--- src/rtl/load_store_unit.sv ---
// Load/store unit between the execute stage and a byte-addressable data memory.
// Optional macro LSU_MISALIGN_TRAP_EN turns misaligned half/word accesses into error responses.
module load_store_unit #(
    parameter int AWIDTH = 32,
    parameter int DPORT  = 32
) (
    input  logic              clk,
    input  logic              rst_n,
    input  logic              req_valid,
    output logic              req_ready,
    input  logic              req_we,
    input  logic [2:0]        req_funct3,
    input  logic [AWIDTH-1:0] req_addr,
    input  logic [DPORT-1:0]  req_wdata,
    output logic              rsp_valid,
    input  logic              rsp_ready,
    output logic [DPORT-1:0]  rsp_rdata,
    output logic              rsp_err,
    output logic              mem_wr,
    output logic [1:0]        mem_size,
    output logic [AWIDTH-1:0] mem_addr,
    output logic [DPORT-1:0]  mem_wdata,
    input  logic [DPORT-1:0]  mem_rdata
);

    typedef enum logic [1:0] {
        IDLE   = 2'd0,
        ACCESS = 2'd1,
        RESP   = 2'd2
    } state_t;

    state_t            state_r;
    state_t            state_s;
    logic              we_r;
    logic [2:0]        funct3_r;
    logic [AWIDTH-1:0] addr_r;
    logic [DPORT-1:0]  wdata_r;
    logic [DPORT-1:0]  rdata_r;
    logic              err_r;
    logic              fault_s;

    function automatic logic f3_legal(input logic we, input logic [2:0] f3);
        logic ok;
        case (f3)
            3'b000, 3'b001, 3'b010: ok = 1'b1;
            3'b100, 3'b101:         ok = ~we;
            default:                ok = 1'b0;
        endcase
        return ok;
    endfunction

`ifdef LSU_MISALIGN_TRAP_EN
    function automatic logic misaligned(input logic [2:0] f3, input logic [1:0] a);
        logic mis;
        case (f3[1:0])
            2'b01:   mis = a[0];
            2'b10:   mis = (a != 2'b00);
            default: mis = 1'b0;
        endcase
        return mis;
    endfunction
`endif

    function automatic logic [DPORT-1:0] load_extend(input logic [2:0] f3,
                                                     input logic [DPORT-1:0] raw);
        logic [DPORT-1:0] ext;
        case (f3)
            3'b000:  ext = {{(DPORT-8){raw[7]}}, raw[7:0]};
            3'b001:  ext = {{(DPORT-16){raw[15]}}, raw[15:0]};
            3'b010:  ext = raw;
            3'b100:  ext = {{(DPORT-8){1'b0}}, raw[7:0]};
            3'b101:  ext = {{(DPORT-16){1'b0}}, raw[15:0]};
            default: ext = '0;
        endcase
        return ext;
    endfunction

    // Fault decode for the request held in the registers
    always_comb begin
        fault_s = ~f3_legal(we_r, funct3_r);
`ifdef LSU_MISALIGN_TRAP_EN
        if (misaligned(funct3_r, addr_r[1:0])) begin
            fault_s = 1'b1;
        end else begin
            fault_s = fault_s;
        end
`endif
    end

    // State register
    always_ff @(posedge clk or negedge rst_n) begin
        if (!rst_n) begin
            state_r <= IDLE;
        end else begin
            state_r <= state_s;
        end
    end

    // Next-state logic
    always_comb begin
        state_s = state_r;
        case (state_r)
            IDLE: begin
                if (req_valid) begin
                    state_s = ACCESS;
                end else begin
                    state_s = IDLE;
                end
            end
            ACCESS: state_s = RESP;
            RESP: begin
                if (rsp_ready) begin
                    state_s = IDLE;
                end else begin
                    state_s = RESP;
                end
            end
            default: state_s = IDLE;
        endcase
    end

    // Output decode; memory strobes depend only on state so reset kills them at once
    always_comb begin
        req_ready = 1'b0;
        rsp_valid = 1'b0;
        mem_wr    = 1'b0;
        mem_size  = 2'd0;
        mem_addr  = '0;
        mem_wdata = '0;
        case (state_r)
            IDLE:   req_ready = 1'b1;
            ACCESS: begin
                mem_wr    = we_r & ~fault_s;
                mem_size  = funct3_r[1:0];
                mem_addr  = addr_r;
                mem_wdata = wdata_r;
            end
            RESP:   rsp_valid = 1'b1;
            default: req_ready = 1'b0;
        endcase
    end

    // Request capture and response data registers
    always_ff @(posedge clk or negedge rst_n) begin
        if (!rst_n) begin
            we_r     <= 1'b0;
            funct3_r <= 3'd0;
            addr_r   <= '0;
            wdata_r  <= '0;
            rdata_r  <= '0;
            err_r    <= 1'b0;
        end else if (state_r == IDLE && req_valid) begin
            we_r     <= req_we;
            funct3_r <= req_funct3;
            addr_r   <= req_addr;
            wdata_r  <= req_wdata;
        end else if (state_r == ACCESS) begin
            rdata_r  <= (!we_r && !fault_s) ? load_extend(funct3_r, mem_rdata) : '0;
            err_r    <= fault_s;
        end else begin
            rdata_r  <= rdata_r;
            err_r    <= err_r;
        end
    end

    assign rsp_rdata = rdata_r;
    assign rsp_err   = err_r;

endmodule

--- config.mk ---
export PLATFORM = ihp-sg13g2
export DESIGN_NAME = load_store_unit
export DESIGN_NICKNAME = d
export VERILOG_FILES = /design/src/rtl/load_store_unit.sv
export SDC_FILE = /design/constraint.sdc
export NUM_CORES = 1
export LEC_CHECK = 0
export ABC_AREA = 1
export BUFFER_PORTS_ARGS = -buffer_cell sg13g2_buf_2
export CORE_MARGIN = 20
export CORE_UTILIZATION = 35
export CTS_BUF_LIST = sg13g2_buf_8 sg13g2_buf_16
export CTS_CLUSTER_DIAMETER = 60
export DETAILED_ROUTE_END_ITERATION = 6
export PLACE_DENSITY = 0.62
export SLEW_MARGIN = 10
export SYNTH_ARGS = -nofsm -noshare
export SYNTH_HDL_FRONTEND = slang
export SYNTH_SLANG_ARGS = --single-unit
--- constraint.sdc ---
create_clock -name clk -period 1.7 [get_ports clk]
set_clock_uncertainty 0.2 [all_clocks]
set_input_delay 0.255 -clock clk [delete_from_list [all_inputs] [get_ports clk]]
set_output_delay 0.255 -clock clk [all_outputs]
set_load 0.01 [all_outputs]
==> out/metrics.yaml <==
clock_tree:
  cts_setup_buffers: 0
  clk_path_buf_depth: 2
  clk_latency_ns: 0.30
  cts.htree.levels: 4
  cts_buffers: 17
  cts_tree: "built"
  clkTransAtPathRegs_ns: 0.03
  clock-sinks: 103
  cts_root_buffer: "buf_8"
route:
  drtPass1Iterations: 4
  metal3WireLength_um: 10010
  antenna_left: 0
  routed_wl_um: 21500
  drc: 0
  drt_iter0_markers: 132
  wl_per_cell_um: 27.28
  vias_per_cell: 5.027
  route.metal4.wl_um: 51
  wl_metal2_um: 11440
  vias: 3961
synthesis:
  synth.avg_cell_area_um2: 20.04
  syn_inst: 440
  post-synth-top-count-cell: "dfrbpq_1"
  synthDistinctLibCells: 20
  ys_seq_area_frac: 0.5721
  synth_area_leader_cell: "dfrbpq_1"
  synth_top_area_frac: 0.5721
  syn-cell-area_um2: 8820
  ys_ff_latch: 103
  synthTopCellsByCount: "dfrbpq_1 (103), nand2_1 (75), nor2b_1 (66), mux2_1 (65), nand2_2 (42)"
  syn_nets: 544
  synth_area_leaders: "dfrbpq_1 (57%), mux2_1 (13%), nor2b_1 (6.8%)"
  synth_ff_type: "dfrbpq_1"
  ys_warn_count: 1
status:
  outcome: "finished, violations left"
  violations: "fanout limit"
placed_design:
  place_congestion: 0.6018
  placed_cells: 678
  preCtsSetupSlack_ns: 0.2923
  dpl.hpwl_um: 16650
  dpl-instance-area_um2: 10730
  port_buffers: 205
floorplanning:
  boundaryPins: 206
  fp.dieArea_um2: 39500
  tap_cells: 0
  core-area_um2: 24550
  start_util: 0.3593
  die_y_um: 198.7
  die_width_um: 198.7
  row_count: 41
power_and_ir_drop:
  leakagePower_nw: 847.0
  vdd.ir_drop.worst_uv: 11200
  p_total_mw: 10.00
  powerDensity_nw_per_um2: 774.4
sta:
  max_slew_margin: 0.9035
  worst_pin_slew_ns: 0.2421
  rsz0062_at_grt: "false"
  worst_slack_ns: 0.08001
  fin_crit_sh: 0.9529
  slew_violations: 0
  setup_viol: 0
  fin_hold_ws_ns: 0.02355
  fmax_ghz: 0.6173
  post-route-min-period_ns: 1.620
  drv_fanout: 1
  finalSetupTns_ns: 0
  report.final.hold_viol_count: 0
finish:
  antenna_cells: 0
  final_cells: 788
  fin_area_um2: 12910
  fin_util: 0.5261
  synthToLayoutAreaGrowth_pct: 46.43
  finalNetCount: 885
  drive_gt1_frac: 0.3668
  fillers: 1333
global_route:
  grt_overflow: 0
  grt_pass1_wl_um: 31830
  grt_pass1_vias: 4468
  grt_max_degree: 17
  antenna_found_initial: 0
  grt_use_total: 0.07172
setup_path:
  criticalPathCategory: "flop to primary output"
  worstPathArrival_ns: 1.16
  crit_path_end_kind: "primary output"
  crit_required_ns: 1.24
  cp_max_fo: 8
  start_kind: "flop"
hold_path:
  min_path_type: "primary input to flop"
run:
  cap_violations: 0
critical path: stages, from the launching register on:
cell and delay (ns):
dfrbpq_1 0.20, inv_1 0.06, nor2_2 0.12, inv_4 0.07, buf_4 0.11, buf_2 0.11, nor2b_1 0.10, buf_2 0.12
sequential cells by signal, summed over array words and instances, names as in the netlist:
register   count
funct3_r       3
addr_r        32
we_r           1
state_r        2
rsp_err        1
wdata_r       32
rsp_rdata     32
layer usage:
layer   vias to the layer above  part of all wire  GRT usage
Metal1                     2176                 -          -
Metal2                     1767              0.53     0.1725
Metal3                       18              0.47     0.1201
Metal4                        0            0.0024          0
Metal5                        -                 0          0
power breakdown:
| group | internal, mW | switching, mW | total (mW) |
|---|---|---|---|
| Clock | 1.42 | 0.706 | 2.13 |
| Sequential | 4.69 | 0.372 | 5.06 |
| Combinational | 1.63 | 1.18 | 2.81 |
| Total | 7.74 | 2.26 | 10.0 |
cell usage in the layout, fill, tap and decap left out, drive strengths merged:
| cell | synthesis | final |
|---|---|---|
| inv | 17 | 26 |
| nand3 | 18 | 18 |
| dlygate4sd3 | 0 | 84 |
| nand2 | 117 | 117 |
| a21oi | 4 | 4 |
| mux2 | 65 | 65 |
| nor3 | 2 | 2 |
| buf | 27 | 282 |
| o21ai | 11 | 11 |
| nor2 | 10 | 10 |
| nor2b | 66 | 66 |
| dfrbpq | 103 | 103 |
path summary, 6_finish.rpt:
check                               from       endpoint  slack (ns)  cells past startpoint
hold / removal             mem_rdata[11]  rsp_rdata[11]        0.02                      5
min in group asynchronous          rst_n     wdata_r[6]        0.14                      2
setup reg to reg              state_r[0]  rsp_rdata[10]        0.35                      8
max in group asynchronous          rst_n     addr_r[11]        0.80                      3
setup / recovery              state_r[0]  mem_wdata[17]        0.08                      7
hold reg to reg            rsp_rdata[14]  rsp_rdata[14]        0.09                      2
cell type report:
cell class,instances,area [µm²],area share
sequential,103,5046,0.3907
timing repair buffer,349,3752,0.2905
multi-input combinational,293,3184,0.2466
clock buffer,17,749.3,0.05802
inverter,17,134.3,0.01040
clock inverter,9,48.99,0.003793
what timing repair did:
| item | in CTS | in global routing |
|---|---|---|
| hold endpoints to repair | 79 | 5 |
| resized for setup | 1 | 2 |
| setup endpoints to repair | 3 | 13 |
| hold buffers | 79 | 5 |
kinds of logic after synthesis:
group | synth area share
simple gates | 0.2119
buf+inv | 0.06686
mux | 0.1337
compound gates | 0.01543
flops | 0.5721
Power figures use the tool's default switching activity.
